The PDK used here is ASAP7 with modified .lib files: the timing, capacitance and power values were changed, while the .lef, .gds and wire RC files are unchanged. All results below are for the modified .lib, and differ from what the original PDK gives.

===== src/rtl/multicycle_ctrl_pkg.sv =====
// Shared definitions for the multicycle MIPS-subset control FSM:
// opcode/funct codes, ALUC OpA codes, state encoding and the decode helper.
package multicycle_ctrl_pkg;

    localparam logic [5:0] OP_R    = 6'b000000;
    localparam logic [5:0] OP_ADDI = 6'b001000;
    localparam logic [5:0] OP_SLTI = 6'b001010;
    localparam logic [5:0] OP_ANDI = 6'b001100;
    localparam logic [5:0] OP_ORI  = 6'b001101;
    localparam logic [5:0] OP_LW   = 6'b100011;
    localparam logic [5:0] OP_SW   = 6'b101011;

    localparam logic [5:0] FN_MULT = 6'b011000;
    localparam logic [5:0] FN_DIV  = 6'b011010;

    localparam logic [2:0] OPA_DECODE = 3'b010;
    localparam logic [2:0] OPA_IDLE   = 3'b000;

    typedef enum logic [3:0] {
        ST_FETCH    = 4'd0,
        ST_DECODE   = 4'd1,
        ST_EXEC_R   = 4'd2,
        ST_EXEC_MD  = 4'd3,
        ST_WB_R     = 4'd4,
        ST_EXEC_I   = 4'd5,
        ST_WB_I     = 4'd6,
        ST_MEM_ADDR = 4'd7,
        ST_MEM_RD   = 4'd8,
        ST_WB_LW    = 4'd9,
        ST_MEM_WR   = 4'd10,
        ST_ILLEGAL  = 4'd11
    } state_e;

    // State that follows DECODE for a given instruction.
    function automatic state_e decode_next(input logic [5:0] op, input logic [5:0] funct);
        state_e nxt;
        unique case (op)
            OP_R:                              nxt = (funct == FN_MULT || funct == FN_DIV)
                                                     ? ST_EXEC_MD : ST_EXEC_R;
            OP_ADDI, OP_SLTI, OP_ANDI, OP_ORI: nxt = ST_EXEC_I;
            OP_LW, OP_SW:                      nxt = ST_MEM_ADDR;
            default:                           nxt = ST_ILLEGAL;
        endcase
        return nxt;
    endfunction

endpackage


===== src/rtl/multicycle_ctrl.sv =====
// Main control FSM for the multicycle MIPS-subset datapath: instruction
// sequencing, memory wait handling, fixed MULT/DIV window and retire counter.
//
// state    | meaning
// FETCH    | read instruction; IR/PC update when memory ready
// DECODE   | pick execute path from op/funct
// EXEC_R   | R-type ALU operation
// EXEC_MD  | MULT/DIV, held for MD_CYCLES cycles
// WB_R     | write rd from ALU
// EXEC_I   | immediate ALU operation
// WB_I     | write rt from ALU
// MEM_ADDR | compute LW/SW address
// MEM_RD   | load data read, wait for memory
// WB_LW    | write rt from MDR
// MEM_WR   | store data write, wait for memory
// ILLEGAL  | flag unsupported opcode for one cycle
module multicycle_ctrl
    import multicycle_ctrl_pkg::*;
#(
    parameter int unsigned MD_CYCLES = 4,
    parameter int unsigned CNT_W     = 16
) (
    input  logic             clk,
    input  logic             rst,
    input  logic [5:0]       instr_op,
    input  logic [5:0]       instr_funct,
    input  logic             mem_ready,
    output logic [2:0]       OpA,
    output logic             itr_sel,
    output logic             alu_src_b,
    output logic             pc_wr,
    output logic             ir_wr,
    output logic             mem_rd,
    output logic             mem_wr,
    output logic             reg_dst,
    output logic             mem_to_reg,
    output logic             reg_wr,
    output logic             illegal,
    output logic [CNT_W-1:0] instret
);

    localparam int unsigned MD_W = $clog2(MD_CYCLES + 1);

    state_e            state_q, state_d;
    logic [MD_W-1:0]   md_cnt_q, md_cnt_d;
    logic [CNT_W-1:0]  instret_q, instret_d;
    logic              retire;

    always_ff @(posedge clk) begin
        if (rst) begin
            state_q   <= ST_FETCH;
            md_cnt_q  <= '0;
            instret_q <= '0;
        end else begin
            state_q   <= state_d;
            md_cnt_q  <= md_cnt_d;
            instret_q <= instret_d;
        end
    end

    always_comb begin
        state_d    = state_q;
        md_cnt_d   = md_cnt_q;
        retire     = 1'b0;
        OpA        = OPA_IDLE;
        itr_sel    = 1'b0;
        alu_src_b  = 1'b0;
        pc_wr      = 1'b0;
        ir_wr      = 1'b0;
        mem_rd     = 1'b0;
        mem_wr     = 1'b0;
        reg_dst    = 1'b0;
        mem_to_reg = 1'b0;
        reg_wr     = 1'b0;
        illegal    = 1'b0;

        unique case (state_q)
            ST_FETCH: begin
                mem_rd = 1'b1;
                if (mem_ready) begin
                    ir_wr   = 1'b1;
                    pc_wr   = 1'b1;
                    state_d = ST_DECODE;
                end
            end
            ST_DECODE: begin
                state_d = decode_next(instr_op, instr_funct);
                // Down-counter starts at MD_CYCLES-1 so EXEC_MD lasts exactly MD_CYCLES.
                if (state_d == ST_EXEC_MD) md_cnt_d = MD_W'(MD_CYCLES - 1);
            end
            ST_EXEC_R: begin
                OpA     = OPA_DECODE;
                state_d = ST_WB_R;
            end
            ST_EXEC_MD: begin
                OpA = OPA_DECODE;
                if (md_cnt_q == '0) state_d = ST_WB_R;
                else                md_cnt_d = md_cnt_q - 1'b1;
            end
            ST_WB_R: begin
                OpA     = OPA_DECODE;
                reg_dst = 1'b1;
                reg_wr  = 1'b1;
                retire  = 1'b1;
                state_d = ST_FETCH;
            end
            ST_EXEC_I, ST_MEM_ADDR: begin
                OpA       = OPA_DECODE;
                itr_sel   = 1'b1;
                alu_src_b = 1'b1;
                if (state_q == ST_EXEC_I) state_d = ST_WB_I;
                else                      state_d = (instr_op == OP_LW) ? ST_MEM_RD : ST_MEM_WR;
            end
            ST_WB_I: begin
                OpA       = OPA_DECODE;
                itr_sel   = 1'b1;
                alu_src_b = 1'b1;
                reg_wr    = 1'b1;
                retire    = 1'b1;
                state_d   = ST_FETCH;
            end
            ST_MEM_RD: begin
                OpA       = OPA_DECODE;
                itr_sel   = 1'b1;
                alu_src_b = 1'b1;
                mem_rd    = 1'b1;
                if (mem_ready) state_d = ST_WB_LW;
            end
            ST_WB_LW: begin
                mem_to_reg = 1'b1;
                reg_wr     = 1'b1;
                retire     = 1'b1;
                state_d    = ST_FETCH;
            end
            ST_MEM_WR: begin
                OpA       = OPA_DECODE;
                itr_sel   = 1'b1;
                alu_src_b = 1'b1;
                mem_wr    = 1'b1;
                if (mem_ready) begin
                    retire  = 1'b1;
                    state_d = ST_FETCH;
                end
            end
            ST_ILLEGAL: begin
                illegal = 1'b1;
                state_d = ST_FETCH;
            end
            default: state_d = ST_FETCH;
        endcase

        instret_d = instret_q + {{(CNT_W-1){1'b0}}, retire};
        instret   = instret_q;

        // Reset silences the datapath immediately, including an in-flight memory access.
        if (rst) begin
            OpA        = OPA_IDLE;
            itr_sel    = 1'b0;
            alu_src_b  = 1'b0;
            pc_wr      = 1'b0;
            ir_wr      = 1'b0;
            mem_rd     = 1'b0;
            mem_wr     = 1'b0;
            reg_dst    = 1'b0;
            mem_to_reg = 1'b0;
            reg_wr     = 1'b0;
            illegal    = 1'b0;
            instret    = '0;
        end
    end

endmodule

===== config.mk =====
export PLATFORM = asap7
export DESIGN_NAME = multicycle_ctrl
export DESIGN_NICKNAME = d
export VERILOG_FILES = /design/src/rtl/multicycle_ctrl_pkg.sv /design/src/rtl/multicycle_ctrl.sv
export SDC_FILE = /design/constraint.sdc
export NUM_CORES = 1
export LEC_CHECK = 0
export ABC_AREA = 1
export BUFFER_PORTS_ARGS = -buffer_cell BUFx4_ASAP7_75t_R
export CORE_MARGIN = 2
export CORE_UTILIZATION = 60
export CORNER = TC
export DETAILED_ROUTE_END_ITERATION = 7
export PLACE_DENSITY = 0.89
export SYNTH_ARGS = -nofsm -noshare
export SYNTH_HDL_FRONTEND = slang
export SYNTH_SLANG_ARGS = --single-unit
export TC_NLDM_LIB_FILES = /design/modified/asap7sc7p5t_AO_RVT_TT_nldm_211120.lib /design/modified/asap7sc7p5t_INVBUF_RVT_TT_nldm_220122.lib /design/modified/asap7sc7p5t_OA_RVT_TT_nldm_211120.lib /design/modified/asap7sc7p5t_SIMPLE_RVT_TT_nldm_211120.lib /design/modified/asap7sc7p5t_SEQ_RVT_TT_nldm_220123.lib

===== constraint.sdc =====
# times in ps, capacitances in fF
create_clock -name clk -period 570 [get_ports clk]
set_input_delay 57 -clock clk [delete_from_list [all_inputs] [get_ports clk]]
set_output_delay 57 -clock clk [all_outputs]
set_load 10 [all_outputs]

===== asap7_excerpts/config.mk =====
# Excerpt of asap7/config.mk
# A value set with ?= is a default, which the design's own settings replace.
export DONT_USE_CELLS          = *x1p*_ASAP7* *xp*_ASAP7*
export DONT_USE_CELLS          += SDF* ICG*
export MIN_ROUTING_LAYER       ?= M2
export MIN_CLK_ROUTING_LAYER   ?= M4
export MAX_ROUTING_LAYER       ?= M7

===== asap7_excerpts/tech.lef =====
# Excerpt of asap7/lef/asap7_tech_1x_201209.lef
LAYER M2
  TYPE ROUTING ;
  DIRECTION HORIZONTAL ;
  WIDTH 0.018 ;
  PITCH 0.045 0.036 ;
END M2
LAYER M3
  TYPE ROUTING ;
  DIRECTION VERTICAL ;
  PITCH 0.036 ;
  WIDTH 0.018 ;
END M3
LAYER M4
  TYPE ROUTING ;
  DIRECTION HORIZONTAL ;
  PITCH 0.048 ;
  WIDTH 0.024 ;
END M4
LAYER M5
  TYPE ROUTING ;
  DIRECTION VERTICAL ;
  PITCH 0.048 ;
  WIDTH 0.024 ;
END M5
LAYER M6
  TYPE ROUTING ;
  DIRECTION HORIZONTAL ;
  PITCH 0.064 ;
  WIDTH 0.032 ;
END M6
LAYER M7
  TYPE ROUTING ;
  DIRECTION VERTICAL ;
  PITCH 0.064 ;
  WIDTH 0.032 ;
  TYPE ROUTING ;
  DIRECTION VERTICAL ;
END M7
# Excerpt of asap7/lef/asap7sc7p5t_28_R_1x_220121a.lef
SITE asap7sc7p5t
  CLASS CORE ;
  SIZE 0.054 BY 0.270 ;
END asap7sc7p5t

===== asap7_excerpts/setRC.tcl =====
# Excerpt of asap7/setRC.tcl
# kohm/um and fF/um, for estimates until the routed wires are extracted.
set_layer_rc -layer M2 -resistance 4.62311E-02 -capacitance 1.84542E-01
set_layer_rc -layer M3 -resistance 3.63251E-02 -capacitance 1.53955E-01
set_layer_rc -layer M4 -resistance 2.03083E-02 -capacitance 1.89434E-01
set_layer_rc -layer M5 -resistance 1.93005E-02 -capacitance 1.71593E-01
set_layer_rc -layer M6 -resistance 1.18619E-02 -capacitance 1.76146E-01
set_layer_rc -layer M7 -resistance 1.25311E-02 -capacitance 1.47030E-01
set_wire_rc -signal -resistance 3.23151E-02 -capacitance 1.73323E-01
set_wire_rc -clock -resistance 5.13971E-02 -capacitance 1.44549E-01

===== asap7_excerpts/modified/cells.lib =====
/* modified .lib (not the original values) */
/* Excerpt of the modified library that the flow read. Cells: for some kinds of gate, the type with
   the most total area after synthesis of run 1. Some cells of the worst setup path after synthesis
   of run 1 are included. Delay tables are given for some arcs of that path, cut to the rows and
   columns near its slews and loads. Further tables are examples, with their first few index points
   only. All files have the units and conditions of the first. Everything else is left out. */
/* /design/modified/asap7sc7p5t_AO_RVT_TT_nldm_211120.lib (modified) */
library (asap7sc7p5t_AO_RVT_TT_nldm_211120) {
  delay_model : table_lookup;
  capacitive_load_unit (1,ff);
  leakage_power_unit : "1pW";
  time_unit : "1ps";
  voltage_unit : "1V";
  nom_voltage : 0.7;
  lu_table_template (delay_template_7x7_x1) {
    variable_1 : input_net_transition;
    variable_2 : total_output_net_capacitance;
  }
  cell (AOI21x1_ASAP7_75t_R) {
    area : 0.11664;
    leakage_power () {
      value : 123.15;
    }
    pin (Y) {
      direction : output;
      function : "(!A1 * !B) + (!A2 * !B)";
      max_capacitance : 23.04;
      timing () {
        related_pin : "A1";
        timing_sense : negative_unate;
        timing_type : combinational;
        cell_rise (delay_template_7x7_x1) {
          index_1 ("5, 10, 20");
          index_2 ("0.36, 0.72");
          values ( \
            "9.78655, 11.6168", \
            "11.2804, 13.0932", \
            "13.5092, 15.6916" \
          );
        }
      }
    }
    pin (A1) {
      direction : input;
      capacitance : 1.02352;
    }
    pin (A2) {
      direction : input;
      capacitance : 0.886226;
    }
    pin (B) {
      direction : input;
      capacitance : 1.04362;
    }
  }
}
/* /design/modified/asap7sc7p5t_INVBUF_RVT_TT_nldm_220122.lib (modified) */
library (asap7sc7p5t_INVBUF_RVT_TT_nldm_211120) {
  lu_table_template (delay_template_7x7_x1) {
    variable_1 : input_net_transition;
    variable_2 : total_output_net_capacitance;
  }
  cell (BUFx2_ASAP7_75t_R) {
    area : 0.0729;
    leakage_power () {
      value : 129.605;
    }
    pin (Y) {
      direction : output;
      function : "A";
      max_capacitance : 92.16;
      timing () {
        related_pin : "A";
        timing_sense : positive_unate;
        timing_type : combinational;
        cell_fall (delay_template_7x7_x1) {
          index_1 ("10, 20, 40, 80, 160");
          index_2 ("2.88, 5.76, 11.52");
          values ( \
            "27.6374, 33.9008, 45.4185", \
            "31.9147, 38.0984, 49.7375", \
            "39.7717, 46.0598, 57.6238", \
            "50.6282, 57.24, 68.9288", \
            "65.6937, 72.7844, 84.7687" \
          );
        }
      }
    }
    pin (A) {
      direction : input;
      capacitance : 0.464823;
    }
  }
  cell (INVx1_ASAP7_75t_R) {
    area : 0.04374;
    leakage_power () {
      value : 27.6258;
    }
    pin (Y) {
      direction : output;
      function : "!A";
      max_capacitance : 46.08;
      timing () {
        related_pin : "A";
        timing_sense : negative_unate;
        timing_type : combinational;
        cell_rise (delay_template_7x7_x1) {
          index_1 ("20, 40");
          index_2 ("0.72, 1.44");
          values ( \
            "10.4339, 13.7417", \
            "14.1209, 18.6287" \
          );
        }
      }
    }
    pin (A) {
      direction : input;
      capacitance : 0.508341;
    }
  }
}
/* /design/modified/asap7sc7p5t_OA_RVT_TT_nldm_211120.lib (modified) */
library (asap7sc7p5t_OA_RVT_TT_nldm_211120) {
  lu_table_template (delay_template_7x7_x1) {
    variable_1 : input_net_transition;
    variable_2 : total_output_net_capacitance;
  }
  cell (OA21x2_ASAP7_75t_R) {
    area : 0.10206;
    leakage_power () {
      value : 104.915;
    }
    pin (Y) {
      direction : output;
      function : "(A1 * B) + (A2 * B)";
      max_capacitance : 92.16;
      timing () {
        related_pin : "A1";
        timing_sense : positive_unate;
        timing_type : combinational;
        cell_fall (delay_template_7x7_x1) {
          index_1 ("5, 10, 20");
          index_2 ("1.44, 2.88");
          values ( \
            "32.687, 37.4635", \
            "34.41, 39.1732", \
            "37.8673, 42.6249" \
          );
        }
      }
    }
    pin (A1) {
      direction : input;
      capacitance : 0.410466;
    }
    pin (A2) {
      direction : input;
      capacitance : 0.432819;
    }
    pin (B) {
      direction : input;
      capacitance : 0.423764;
    }
  }
}
/* /design/modified/asap7sc7p5t_SIMPLE_RVT_TT_nldm_211120.lib (modified) */
library (asap7sc7p5t_SIMPLE_RVT_TT_nldm_211120) {
  lu_table_template (delay_template_7x7_x1) {
    variable_1 : input_net_transition;
    variable_2 : total_output_net_capacitance;
  }
  power_lut_template (power_template_7x7_x1) {
    variable_1 : input_transition_time;
    variable_2 : total_output_net_capacitance;
  }
  cell (AND3x1_ASAP7_75t_R) {
    area : 0.08748;
    leakage_power () {
      value : 48.3648;
    }
    pin (Y) {
      direction : output;
      function : "(A * B * C)";
      max_capacitance : 46.08;
      timing () {
        related_pin : "A";
        timing_sense : positive_unate;
        timing_type : combinational;
        cell_rise (delay_template_7x7_x1) {
          index_1 ("5, 10");
          index_2 ("0.72, 1.44");
          values ( \
            "21.2461, 24.915", \
            "22.503, 26.2178" \
          );
        }
      }
      internal_power () {
        related_pin : "C";
        rise_power (power_template_7x7_x1) {
          index_1 ("5, 10, 20");
          index_2 ("0.72, 1.44, 2.88");
          values ( \
            "0.124995, 0.130447, 0.136308", \
            "0.120884, 0.126087, 0.131983", \
            "0.114825, 0.119545, 0.122474" \
          );
        }
      }
    }
    pin (A) {
      direction : input;
      capacitance : 0.395136;
    }
    pin (B) {
      direction : input;
      capacitance : 0.37052;
    }
    pin (C) {
      direction : input;
      capacitance : 0.370034;
    }
  }
  cell (NOR2x1_ASAP7_75t_R) {
    area : 0.08748;
    leakage_power () {
      value : 70.574;
    }
    pin (Y) {
      direction : output;
      function : "(!A * !B)";
      max_capacitance : 46.08;
      timing () {
        related_pin : "A";
        timing_sense : negative_unate;
        timing_type : combinational;
        cell_fall (delay_template_7x7_x1) {
          index_1 ("40, 80, 160");
          index_2 ("0.72, 1.44, 2.88, 5.76");
          values ( \
            "20.1012, 24.4088, 31.1522, 41.9409", \
            "27.1799, 32.6434, 41.9562, 56.4246", \
            "36.7357, 44.2318, 56.9035, 76.708" \
          );
        }
      }
      timing () {
        related_pin : "B";
        timing_sense : negative_unate;
        timing_type : combinational;
        cell_fall (delay_template_7x7_x1) {
          index_1 ("10, 20");
          index_2 ("0.72, 1.44, 2.88");
          values ( \
            "10.0576, 12.8113, 18.2537", \
            "12.9671, 16.4659, 22.0524" \
          );
        }
      }
      internal_power () {
        related_pin : "B";
        rise_power (power_template_7x7_x1) {
          index_1 ("5, 10, 20");
          index_2 ("0.72, 1.44, 2.88");
          values ( \
            "0.307909, 0.313944, 0.31828", \
            "0.298148, 0.307433, 0.310009", \
            "0.291445, 0.296393, 0.30189" \
          );
        }
      }
    }
    pin (A) {
      direction : input;
      capacitance : 0.720979;
    }
    pin (B) {
      direction : input;
      capacitance : 0.73237;
    }
  }
  cell (OR3x1_ASAP7_75t_R) {
    area : 0.08748;
    leakage_power () {
      value : 78.0413;
    }
    pin (Y) {
      direction : output;
      function : "(A) + (B) + (C)";
      max_capacitance : 46.08;
      timing () {
        related_pin : "A";
        timing_sense : positive_unate;
        timing_type : combinational;
        cell_rise (delay_template_7x7_x1) {
          index_1 ("5, 10");
          index_2 ("0.72, 1.44, 2.88");
          values ( \
            "19.5579, 24.0565, 32.6056", \
            "22.0212, 26.5113, 35.0739" \
          );
        }
      }
    }
    pin (A) {
      direction : input;
      capacitance : 0.402226;
    }
    pin (B) {
      direction : input;
      capacitance : 0.376082;
    }
    pin (C) {
      direction : input;
      capacitance : 0.376277;
    }
  }
  cell (TIELOx1_ASAP7_75t_R) {
    area : 0.04374;
    leakage_power () {
      value : 1.42381;
    }
    pin (L) {
      direction : output;
      function : "0";
    }
  }
  cell (XOR2x2_ASAP7_75t_R) {
    area : 0.16038;
    leakage_power () {
      value : 157.935;
    }
    pin (Y) {
      direction : output;
      function : "(A * !B) + (!A * B)";
      max_capacitance : 92.16;
      timing () {
        related_pin : "A";
        timing_sense : positive_unate;
        timing_type : combinational;
        when : "!B";
        cell_rise (delay_template_7x7_x1) {
          index_1 ("5, 10, 20");
          index_2 ("1.44, 2.88, 5.76");
          values ( \
            "20.1577, 23.5763, 29.4353", \
            "21.2133, 24.6296, 30.4885", \
            "23.1706, 26.571, 32.4094" \
          );
        }
      }
    }
    pin (A) {
      direction : input;
      capacitance : 0.699836;
    }
    pin (B) {
      direction : input;
      capacitance : 0.738744;
    }
  }
}
/* /design/modified/asap7sc7p5t_SEQ_RVT_TT_nldm_220123.lib (modified) */
library (asap7sc7p5t_SEQ_RVT_TT_nldm_220123) {
  lu_table_template (delay_template_7x7) {
    variable_1 : input_net_transition;
    variable_2 : total_output_net_capacitance;
  }
  power_lut_template (passive_power_template_7x1) {
    variable_1 : input_transition_time;
  }
  cell (DFFHQNx1_ASAP7_75t_R) {
    area : 0.2916;
    leakage_power () {
      value : 232.034;
    }
    pin (QN) {
      direction : output;
      function : "IQN";
      max_capacitance : 46.08;
      timing () {
        related_pin : "CLK";
        timing_sense : non_unate;
        timing_type : rising_edge;
        cell_rise (delay_template_7x7) {
          index_1 ("5, 10, 20");
          index_2 ("2.88, 5.76, 11.52");
          values ( \
            "94.3179, 115.344, 152.687", \
            "97.0559, 118.079, 155.422", \
            "102.205, 123.23, 160.572" \
          );
        }
      }
    }
    pin (CLK) {
      direction : input;
      capacitance : 0.34181;
      internal_power () {
        when : "(!D * !QN)";
        fall_power (passive_power_template_7x1) {
          index_1 ("5, 10");
          values ( \
            "1.07881, 1.07236" \
          );
        }
      }
    }
    pin (D) {
      direction : input;
      capacitance : 0.402352;
    }
    ff (IQN,IQNN) {
      clocked_on : "CLK";
      next_state : "!D";
    }
  }
}

Results with the modified .lib:
# [Word level (Yosys, flattened, before mapping)]
# Index checks and enable logic that the tools add are counted.
[word_totals] output_inout_bits=29 register_bits=23 wordCells=79
[op_classes] n_mux=34 reduce_logical=14 add_sub_neg=2 n_eq_ne=26
[ops] operator="$pmux 4 s7" n=1
[ops] operator="$eq 6x4->1 const B" n=4
[ops] operator="$mux 4" n=6
[ops] operator="$mux 1" n=18
[ops] operator="$add 16x1->16" n=1
[ops] operator="$eq 4x3->1 const B" n=4
[ops] operator="$eq 4x4->1 const B" n=4
[ops] operator="$mux 16" n=1
[ops] operator="$eq 4x2->1 const B" n=3
[ops] operator="$eq 6x5->1 const B" n=2
[ops] operator="$eq 6x6->1 const B" n=2
[ops] operator="$ne 2x2->1 const B" n=6
[ops] operator="$pmux 4 s3" n=1
[ops] operator="$mux 3" n=3
[ops] operator="$reduce_or 8->1" n=1
[ops] operator="$logic_not 6->1" n=1
[ops] operator="$pmux 3 s2" n=1
[ops] operator="$reduce_or 2->1" n=3
[ops] operator="$reduce_or 5->1" n=1
[ops] operator="$eq 4x1->1 const B" n=1
[ops] operator="$logic_not 4->1" n=1
[ops] operator="$mux 2" n=2
[ops] operator="$reduce_and 4->1" n=1
[ops] operator="$reduce_or 4->1" n=1
[ops] operator="other kinds (7)" n=7

# [Longest topological paths before layout]
# Gate-level depths: netlist of run 1.
[logic_depth] word_depth=8 mapped_depth=10 depth_no_buf=9

# [Worst setup path before layout of run 1]
# Ideal clock, no wire load.
[synth_timing] path_type="reg2out" startpoint="reg state_q[2]" endpoint="out itr_sel" arrival_time_ps=301.0 required_time_ps=513.0 path_slack_ps=212.0 stages_incl_launch_ff=7 n_path_buf=2 cell_sequence="DFFHQNx1 -> NOR2x1 -> INVx1 -> NOR2x1 -> OA21x2 -> BUFx2 -> BUFx2"
[synth_via] elab_chain_cells=4 word_cells_on_any_way=8 classes_between="5 x eq/ne; 2 x mux; 1 x reduce/logical"
[synth_lines] element="start, declared" line="multicycle_ctrl.sv:44" text="state_e state_q, state_d;"
[synth_lines] element="start signal, assigned" line="multicycle_ctrl.sv:55" text="state_q <= state_d;"
[synth_lines] element="$eq 4x3->1 or $eq 4x4->1 (tied branches)"
[synth_lines] element="$reduce_or 5->1 (no line) (*)"
[synth_lines] element="$mux 1 (*) (2 in series)"
[synth_lines] element="end, declared" line="multicycle_ctrl.sv:29" text="output logic itr_sel,"
# Mark *: on every way between the ends. The rest lies on a longest branch, timed or not.

# [Final worst setup path of run 1]
[layout_timing] startpoint="reg state_q[3]" endpoint="out alu_src_b"
[layout_via] elab_chain_cells=4 word_cells_on_any_way=8 classes_between="5 x eq/ne; 2 x mux; 1 x reduce/logical"
[layout_lines] element="$eq 4x3->1 or $eq 4x4->1 (tied branches)" line="multicycle_ctrl.sv:77" text="unique case (state_q)"
[layout_lines] element="$reduce_or 5->1 (no line) (*)"
[layout_lines] element="$mux 1 (*)" line="multicycle_ctrl.sv:77"
[layout_lines] element="$mux 1 (*)" line="multicycle_ctrl.sv:156" text="if (rst) begin"
[layout_lines] element="end, declared" line="multicycle_ctrl.sv:30" text="output logic alu_src_b,"
# Marked as above.

# [The excerpt's cells in the synthesized netlist of run 1]
[synth_cells_by_type] cell_type="DFFHQNx1" n=23 area_um2=6.707
[synth_cells_by_type] cell_type="NOR2x1" n=47 area_um2=4.112
[synth_cells_by_type] cell_type="AND3x1" n=28 area_um2=2.449
[synth_cells_by_type] cell_type="AOI21x1" n=13 area_um2=1.516
[synth_cells_by_type] cell_type="INVx1" n=33 area_um2=1.443
[synth_cells_by_type] cell_type="BUFx2" n=18 area_um2=1.312
[synth_cells_by_type] cell_type="XOR2x2" n=6 area_um2=0.962
[synth_cells_by_type] cell_type="OA21x2" n=5 area_um2=0.510
[synth_cells_by_type] cell_type="OR3x1" n=1 area_um2=0.087
[synth_cells_by_type] cell_type="TIELOx1" n=1 area_um2=0.044
[synth_cells_by_type] cell_type="types not in the excerpt (18)" n=53 area_um2=6.590
[synth_cells_by_type] cell_type="all cells" n=228 area_um2=25.734

# [Slew, load and delay along the worst setup path after synthesis of run 1]
# Ideal clock, no wire load.
[synth_launch] path_type="reg2out" launch_clk_at_ps=0.0
[synth_path_arcs] cell_type="DFFHQNx1" pins="CLK->QN" edge_in_out="rise->rise" input_transition_ps=0.0 output_load_fF=4.64 arc_delay_ps=104.4
[synth_path_arcs] cell_type="NOR2x1" pins="A->Y" edge_in_out="rise->fall" input_transition_ps=81.5 output_load_fF=2.15 arc_delay_ps=37.5
[synth_path_arcs] cell_type="INVx1" pins="A->Y" edge_in_out="fall->rise" input_transition_ps=39.4 output_load_fF=1.10 arc_delay_ps=16.4
[synth_path_arcs] cell_type="NOR2x1" pins="B->Y" edge_in_out="rise->fall" input_transition_ps=18.4 output_load_fF=0.41 arc_delay_ps=11.1
[synth_path_arcs] cell_type="OA21x2" pins="A1->Y" edge_in_out="fall->fall" input_transition_ps=10.8 output_load_fF=0.46 arc_delay_ps=31.5
[synth_path_arcs] cell_type="BUFx2" pins="A->Y" edge_in_out="fall->fall" input_transition_ps=11.1 output_load_fF=10.46 arc_delay_ps=43.8
[synth_path_arcs] cell_type="BUFx2" pins="A->Y" edge_in_out="fall->fall" input_transition_ps=46.4 output_load_fF=10.00 arc_delay_ps=56.4
[synth_path_end] arrival_time_ps=301.0 required_time_ps=513.0 path_slack_ps=212.0

Results with the modified .lib:
==> results.ini, run 1 <==
[logic_synthesis]
synth.distinct_cells=28
yosysTopAreaCellShare_pct=26.06
synthTopCellsByArea=DFFHQNx1 26%, NOR2x1 16%, AND3x1 9.5%
synth_warnings=1
syn_area_um2=25.73
yosysSeqAreaShare_pct=26.06
synthSimpleGateAreaFrac_pct=42.89
async_flop_share_pct=0
synth_comb_area_leader=simple AND/OR/NAND/NOR gates
synth_most_common_cell=NOR2x1
ys_seq_elements=23
yosysTopAreaCell=DFFHQNx1
synth_compound_area_share_pct=13.77
synth_xor_area_share_pct=4.363
syn_area_per_cell_um2=0.1129
synth_flop_cell=DFFHQNx1
synth_fa_ha_area_share_pct=0
synthTopCellsByCount=47 x NOR2x1, 33 x INVx1, 28 x AND3x1, 23 x DFFHQNx1, 18 x BUFx2
synthCells=228

[placed_design]
placed_cell_area_um2=29.48
portBuffers=40
dp_hpwl_um=358.8
gp_congestion=0.4963
post-place-ws_ps=225.7

[global_route]
overflow=0
m2_usage_pct=9.741
grtUsageTotal_pct=4.686
grt_util_m3_pct=9.478
grt_pass1_vias=1683
grt_util_m4_pct=2.500
grt_max_degree=40
busiest_layer=M2
grt_first_pass_wirelength_um=718

[clock_network]
worstSkewPairLatency_ps=54
cts.reportedPaths.clkPinSlew_ps=38
cts_sinks=23
clk_root_buffer_cell=BUFx2
cts_resized=0
ctsHoldBuffers=0
cts_buffers=3
cts_setup_buffers=0
htreeDepth=1
cts_tree=done
clockBufferDepth=2

[drt]
drc=0
wire_per_inst_um=1.418
routed_wl_um=424
drt_iter0_drc=16
drt_first_pass_iters=2
ant_nets=0
vias=1771
via_per_inst=5.923

[cells_and_area]
area_delta_synth_final_pct=15.69
stdcell_area_um2=29.77
nNetsFinal=269
antennaDiodeCount=0
drive_above_1_share_pct=34.39
fin_util_pct=73.99

[floorplan]
die_h_um=10.55
rows=23
dieWidth_um=10.55
start_util_pct=63.95
dieArea_um2=111.3
ios=44
coreArea_um2=40.24

[timing]
worst_pin_slew_ps=114.7
rsz0062_at_grt=false
skew_ps=4.517
finalCriticalPeriod_ps=410.8
setup_violations=0
final_hold_viol_count=0
fmax_ghz=2.434
relSlewSlack_pct=64.16
slew_viol_final=0
fin_setup_tns_ps=0
timing.final.ws_setup_ps=159.2
fin_crit_sh_pct=72.07

[status]
status=finished clean

[worst_setup_path]
critical_path_class=flop to output pin
required_ps=513
critPathArrivalTime_ps=354
r2r_start=state_q[1]
end_kind=output pin
crit_path_start=state_q[3]
cp_max_fo=10
critPathLaunchType=flop

[worst_hold_path]
hp-start=mem_ready
hold_path.class=input port to flop

[pwr]
cellPowerDensity_mw_per_mm2=7510
p_leak_uw=0.02356
total_power_uw=223.6
ir_worst_vdd_v=0.003265

[flow_run]
cap_violations=0

[flip-flops by register name, summed over array words and instances, names as in the netlist]
| register | count |
|---|---|
| instret_q | 16 |
| state_q | 4 |
| md_cnt_q | 3 |
[final cells by class]
type	instances	area (µm²)
flip-flops and latches	23	6.707
clock buffers	4	0.2916
fillers	228	10.47
tie cells	2	0.08748
well taps	46	1.341
repair buffers	40	4.082
inverters	35	1.560
multi-input cells	149	15.70
[kinds of logic (layout without fill, tap and decap cells)]
kind of cell / Yosys count / after routing
simple gates: 112 / 112
flops: 23 / 23
other cells: 1 / 2
compound gates: 30 / 30
xor+xnor: 7 / 7
buf+inv: 55 / 79
[layout by cell type, fill, tap and decap left out]
master and instances:
NOR2x1 47, BUFx4 40, INVx1 33, AND3x1 28, DFFHQNx1 23, AOI21x1 13
AND2x2 12, NOR2x2 7, XOR2x2 6, OA21x2 5, AND4x1 4, AND4x2 4
NOR3x1 4, AO21x1 4, BUFx2 4, AOI211x1 3, INVx2 2, AND2x4 2
AND3x4 2, OAI22x1 2, TIELOx1 2, AND3x2 1, OA211x2 1, AO32x1 1
OR3x1 1, OAI21x1 1, XNOR2x2 1
[metal layers]
metal  routed length, µm  up-vias
M1                     -      765
M2                   171      909
M3                   202       71
M4                    33       26
M5                    16        0
M6                     0        0
M7                     0        -
[metrics by stage]
step / instances / hold slack, ps
CTS: 299 / 43.55
global placement: 295 / 81.51
detailed placement: 295 / 84.67
global route: 299 / 42.64
floorplan: 229 / 78.51
finish: 299 / 45.99
[power breakdown]
part           internal (µW)  leakage, µW  switching, µW
clock network           11.8     0.000259           11.4
logic                   45.7       0.0182           44.3
registers                102      0.00511           7.86
[final timing paths]
path	endpoint	slack, ps	cells past startpoint
hold / removal	state_q[0]	46	4
setup reg to reg	instret_q[14]	224	9
hold reg to reg	md_cnt_q[2]	83	1
setup / recovery	alu_src_b	159	6
[worst max-delay path, stage by stage (launching register included)]
cell	delay (ps)
DFFHQNx1	135
INVx1	29
NOR2x1	26
INVx1	18
NOR2x1	12
OA21x2	34
BUFx4	44
(Power assumes the default switching activity.)
==> run 2, diff against run 1 <==
Settings changed: ABC_AREA 1 to 0, CORE_UTILIZATION 60 to 55, PLACE_DENSITY 0.89 to 0.83.
Clock period 570 ps to 420 ps, I/O delays scaled along.
Results with the modified .lib:
==> results.ini, run 2 <==
[cells_and_area]
layout_commonest_cell=BUFx4
regMostFlops=instret_q
antennaDiodeCount=0  ; unchanged
stdcell_area_um2=29.42  ; -1.2%
layout.cells.non_filler=292  ; -2.3%
nNetsFinal=260  ; -3.3%
drive_above_1_share_pct=34.02  ; -0.37 points
largestRegisters=instret_q x16, state_q x4, md_cnt_q x3
largest_reg_flops=16  ; unchanged
fillers=236  ; +3.5%
area_delta_synth_final_pct=17.80
final_cell_mix=40 x BUFx4, 25 x INVx1, 23 x DFFHQNx1, 20 x NOR2x1, 15 x OR3x1

[pwr]
p_int_uw=199.0  ; +24%
clock_power_share_pct=14.7  ; +4.3 points
power.switching_uw=60.38  ; -5.1%
sw_frac_of_total_pct=23.28  ; -5.2 points
power_frac_comb_pct=33.7  ; -6.6 points
ir_worst_vdd_v=0.002631  ; -19%
p_seq_share_pct=51.7  ; +2.3 points
total_power_uw=259.4  ; +16%
cellPowerDensity_mw_per_mm2=8816  ; +17%
p_leak_uw=0.02396  ; +1.7%

[global_route]
overflow=0  ; unchanged
grt_pass1_vias=1711  ; +1.7%
grt_first_pass_wirelength_um=791  ; +10%
grt_max_degree=22  ; -45%
grtUsageTotal_pct=5.102  ; +0.42 points

[placed_design]
portBuffers=40  ; unchanged
placed_cell_area_um2=29.06  ; -1.4%
dp_hpwl_um=391.3  ; +9.1%
placed_cells=288  ; -2.4%
post-place-ws_ps=24.28  ; -201.4 ps
gp_congestion=0.4964  ; about the same

[logic_synthesis]
synth_comb_area_leader=simple AND/OR/NAND/NOR gates
yosysTopAreaCell=DFFHQNx1
synth_xor_area_share_pct=0.6421  ; -3.7 points
synth_warnings=1  ; unchanged
ys_seq_elements=23  ; unchanged
yosysSeqAreaShare_pct=26.85  ; +0.79 points
syn_area_um2=24.98  ; -2.9%
synth_compound_area_share_pct=22.83  ; +9.1 points
synth_most_common_cell=BUFx2
synth_fa_ha_area_share_pct=0.5254  ; +0.53 points
async_flop_share_pct=0  ; unchanged
synth_flop_cell=DFFHQNx1
syn_area_per_cell_um2=0.1130  ; +0.13%
yosysTopAreaCellShare_pct=26.85  ; +0.79 points
synthTopCellsByArea=DFFHQNx1 27%, BUFx2 9.6%, NOR2x1 7.0%
synthTopCellsByCount=33 x BUFx2, 25 x INVx1, 23 x DFFHQNx1, 20 x NOR2x1, 15 x OR3x1
synthCells=221  ; -3.1%
synthSimpleGateAreaFrac_pct=34.97  ; -7.9 points
synth.distinct_cells=29  ; +3.6%

[drt]
drt_first_pass_iters=4  ; +2
drc=0  ; unchanged
via_per_inst=6.623  ; +12%
vias=1934  ; +9.2%
routed_wl_um=495  ; +17%
ant_nets=0  ; unchanged
wire_per_inst_um=1.695  ; +20%
drt_iter0_drc=81  ; +65

[worst_setup_path]
reg2regPathDepth=5  ; -4
cp_max_fo=4  ; -6
critical_path_class=flop to flop
r2r_start=instret_q[10]
path_cells=OR5x1 > OR3x1 > OR5x1 > OR3x1 > AOI21x1
required_ps=453  ; -60 ps
end_kind=flop
max_stage_delay_ps=98  ; -37 ps
r2r_slack_ps=19  ; -205 ps
critPathArrivalTime_ps=434  ; +81 ps
reg2reg_to=instret_q[15]
critPathLaunchType=flop
slowest_stage=DFFHQNx1

[flow_run]
cap_violations=0  ; unchanged

[timing]
finalCriticalPeriod_ps=401.3
fin_crit_sh_pct=95.54
rsz0062_at_grt=false
timing.final.ws_setup_ps=18.74  ; -140.5 ps
fmax_ghz=2.492
worst_pin_slew_ps=99.66  ; -15.04 ps
slew_viol_final=0  ; unchanged
final_hold_viol_count=0  ; unchanged
skew_ps=3.829  ; -0.6879 ps
relSlewSlack_pct=68.86  ; +4.7 points
setup_violations=0  ; unchanged
fin_setup_tns_ps=0  ; unchanged

[floorplan]
coreArea_um2=43.04  ; +7.0%
dieArea_um2=115.3  ; +3.6%
ios=44  ; unchanged
die_h_um=10.74  ; +1.8%
start_util_pct=58.03  ; -5.9 points
rows=24  ; +4.3%
dieWidth_um=10.74  ; +1.8%

[status]
status=finished clean

[clock_network]
worstSkewPairLatency_ps=54  ; about the same
ctsHoldBuffers=0  ; unchanged
cts_buffers=3  ; unchanged
clk_root_buffer_cell=BUFx2
cts_setup_buffers=0  ; unchanged
htreeDepth=1  ; unchanged
cts_tree=done
clockBufferDepth=2  ; unchanged
cts_resized=0  ; unchanged
cts_sinks=23  ; unchanged
cts.reportedPaths.clkPinSlew_ps=37  ; about the same

[worst_hold_path]
hp-start=rst
min_to=instret_q[9]
hold_path.class=input port to flop
holdPathStages=2  ; -2

## run 2: changes by cell type after synthesis, sizes merged, moves of 10 or more
cell   change
AND3      -17
BUF       +13
INV       -10
OAI21     +10
NOR2      -34
OR4       +11
OR3       +14
## run 2: logic make-up after synthesis
kind of cell               after synthesis
other                                    1
xor gates and xnor gates                 1
buffers and inverters                   58
and+or+nand+nor                         93
DFF                                     23
AOI/OAI and AO/OA                       44
adders and majority gates                1
## run 2: through the flow
stage / hold slack (ps) / utilization [%]
floorplan: 66.22 / -
global placement: 78.95 / 67.51
detailed placement: 78.50 / 67.51
CTS: 6.532 / 68.36
global route: 5.950 / 68.36
finish: 8.009 / 68.36
## run 2: worst max-delay path by stage
stage,startpoint,cells after the start,endpoint,slack [ps]
after floorplan,instret_q[6],5,instret_q[15],2
after global placement,instret_q[10],5,instret_q[15],29
after detailed placement,instret_q[10],5,instret_q[15],24
after CTS,instret_q[10],5,instret_q[15],16
after global routing,instret_q[10],5,instret_q[15],3
final,instret_q[10],5,instret_q[15],19
## run 2: power by group through the flow
stage	registers [µW]	clock network, µW	logic, µW
after floorplan	138	0	72.4
after global placement	140	0	87.2
after detailed placement	140	0	87.3
after CTS	134	38.9	87.5
after global routing	134	40.5	90.4
final	134	38.1	87.3
## run 2: routing by layer
layer | part of all wire [%] | GRT usage (%) | vias to the layer above | wire [µm]
M4 | 13 | 2.456 | 20 | 62
M5 | 2.8 | 0.9890 | 0 | 14
M2 | 41 | 12.46 | 994 | 201
M3 | 44 | 8.977 | 115 | 217
M7 | 0 | 0 | - | 0
M1 | - | - | 805 | -
M6 | 0 | 0 | 0 | 0
## run 2: cell type report
cell class	count	area, µm²	area share, %
clock buffers	4	0.3645	1.239
inverters	25	1.094	3.717
multi-input cells	139	14.73	50.05
flip-flops and latches	23	6.707	22.79
well taps	48	1.400	4.757
tie cells	2	0.08748	0.2973
repair buffers	51	5.045	17.15
## run 2: worst max-delay path, delay by kind of cell, from the launching register on
family,cells,cell delay [ps]
AOI/OAI and AO/OA,1,16
and+or+nand+nor,4,266
DFF,1,98
==> run 3, diff against run 2 <==
Settings changed: CTS_BUF_LIST set to BUFx16f_ASAP7_75t_R.
Results with the modified .lib:
==> results.ini, run 3 (synthesis gave the netlist of run 2 again) <==
[status]
status=finished clean

[global_route]
grt_first_pass_wirelength_um=801  ; +1.3%
overflow=0  ; unchanged
grt_max_degree=22  ; unchanged
grtUsageTotal_pct=5.164  ; +0.062 points
grt_pass1_vias=1707  ; -0.23%

[cells_and_area]
antennaDiodeCount=0  ; unchanged
final_cell_mix=40 x BUFx4, 25 x INVx1, 23 x DFFHQNx1, 20 x NOR2x1, 15 x OR3x1
nNetsFinal=260  ; unchanged
fin_util_pct=69.88  ; +1.5 points
area_delta_synth_final_pct=20.43
drive_above_1_share_pct=34.02  ; unchanged
largest_reg_flops=16  ; unchanged
largestRegisters=instret_q x16, state_q x4, md_cnt_q x3
layout_commonest_cell=BUFx4
regMostFlops=instret_q
fillers=219  ; -7.2%

[placed_design]
portBuffers=40  ; unchanged
gp_congestion=0.4964  ; unchanged
dp_hpwl_um=391.3  ; unchanged

[pwr]
ir_worst_vdd_v=0.003570  ; +36%
cellPowerDensity_mw_per_mm2=10830  ; +23%
p_leak_uw=0.02505  ; +4.6%

[drt]
drt_first_pass_iters=4  ; unchanged
drc=0  ; unchanged
routed_wl_um=505  ; +2.0%
vias=1957  ; +1.2%
via_per_inst=6.702  ; +1.2%
wire_per_inst_um=1.729  ; +2.0%
ant_nets=0  ; unchanged
drt_iter0_drc=74  ; -8.6%

[timing]
rsz0062_at_grt=false
fin_setup_tns_ps=0  ; unchanged
setup_violations=0  ; unchanged
skew_ps=1.684  ; -2.145 ps
slew_viol_final=0  ; unchanged
fmax_ghz=2.511  ; +0.77%
finalCriticalPeriod_ps=398.2  ; -3.055 ps
final_hold_viol_count=0  ; unchanged
relSlewSlack_pct=68.95  ; +0.097 points
fin_crit_sh_pct=94.81  ; -0.73 points
worst_pin_slew_ps=99.35  ; -0.3099 ps

[floorplan]
die_h_um=10.74  ; unchanged
rows=24  ; unchanged
dieWidth_um=10.74  ; unchanged
coreArea_um2=43.04  ; unchanged
ios=44  ; unchanged
dieArea_um2=115.3  ; unchanged
start_util_pct=58.03  ; unchanged

[worst_setup_path]
critPathArrivalTime_ps=419  ; -16 ps
critPathLaunchType=flop
critical_path_class=flop to flop
end_kind=flop
required_ps=441  ; -13 ps
cp_max_fo=4  ; unchanged
r2r_slack_ps=22  ; +3 ps

[clock_network]
cts.reportedPaths.clkPinSlew_ps=12  ; -26 ps
cts_resized=0  ; unchanged
cts_tree=done
cts_buffers=3  ; unchanged
ctsHoldBuffers=0  ; unchanged
worstSkewPairLatency_ps=43  ; -11 ps
clockBufferDepth=2  ; unchanged
cts_setup_buffers=0  ; unchanged
htreeDepth=1  ; unchanged
cts_sinks=23  ; unchanged
clk_root_buffer_cell=BUFx16f

[worst_hold_path]
hold_path.class=input port to flop

[flow_run]
cap_violations=0  ; unchanged

## run 3: cell count changes in the layout (fill, tap and decap cells not counted), sizes merged
cell	previous run	this run
INV	25	26
BUF	55	54
## run 3: area by class of cell
cell class | count | area (µm²) | share of cell area (%)
multi-input cells | 139 | 14.73 | 48.96
flip-flops and latches | 23 | 6.707 | 22.30
repair buffers | 51 | 5.045 | 16.77
well taps | 48 | 1.400 | 4.653
inverters | 25 | 1.094 | 3.635
clock buffers | 3 | 0.9623 | 3.199
tie cells | 2 | 0.08748 | 0.2908
clock inverters | 1 | 0.05832 | 0.1939
## run 3: through the flow
stage	cell area (µm²)	setup WS (ps)	cells	hold slack (ps)	total power, µW
2_1_floorplan	25.02	1.815	222	66.22	210.9
3_3_place_gp	29.06	28.53	288	78.95	226.8
3_5_place_dp	29.06	24.28	288	78.50	227.0
4_1_cts	30.08	23.74	292	31.01	325.9
5_1_grt	30.08	9.438	292	32.75	330.9
6_report	30.08	21.80	292	30.34	325.7
## run 3: critical path: stages, from the launching register on
cell,delay (ps)
DFFHQNx1,86
OR5x1,83
OR3x1,54
OR5x1,80
OR3x1,55
AOI21x1,17
## run 3: path summary, 6_finish.rpt
kind	startpoint	endpoint	cells past startpoint
max	instret_q[10]	instret_q[15]	5
min	rst	instret_q[9]	2
max reg2reg	instret_q[10]	instret_q[15]	5
min reg2reg	md_cnt_q[2]	md_cnt_q[2]	1
## run 3: layer usage
metal | routed length [µm] | global-route usage, %
M5 | 13 | 0.9890
M7 | 0 | 0
M2 | 214 | 12.80
M6 | 0 | 0
M3 | 220 | 9.059
M4 | 56 | 2.314
## run 3: where the power goes
part	switching (µW)	total, µW	internal (µW)	leakage, µW
clock	19.3	101	82.1	0.00149
sequential	3.27	137	133	0.00510
combinational	41.7	87.6	45.8	0.0185
total	64.3	326	261	0.0251
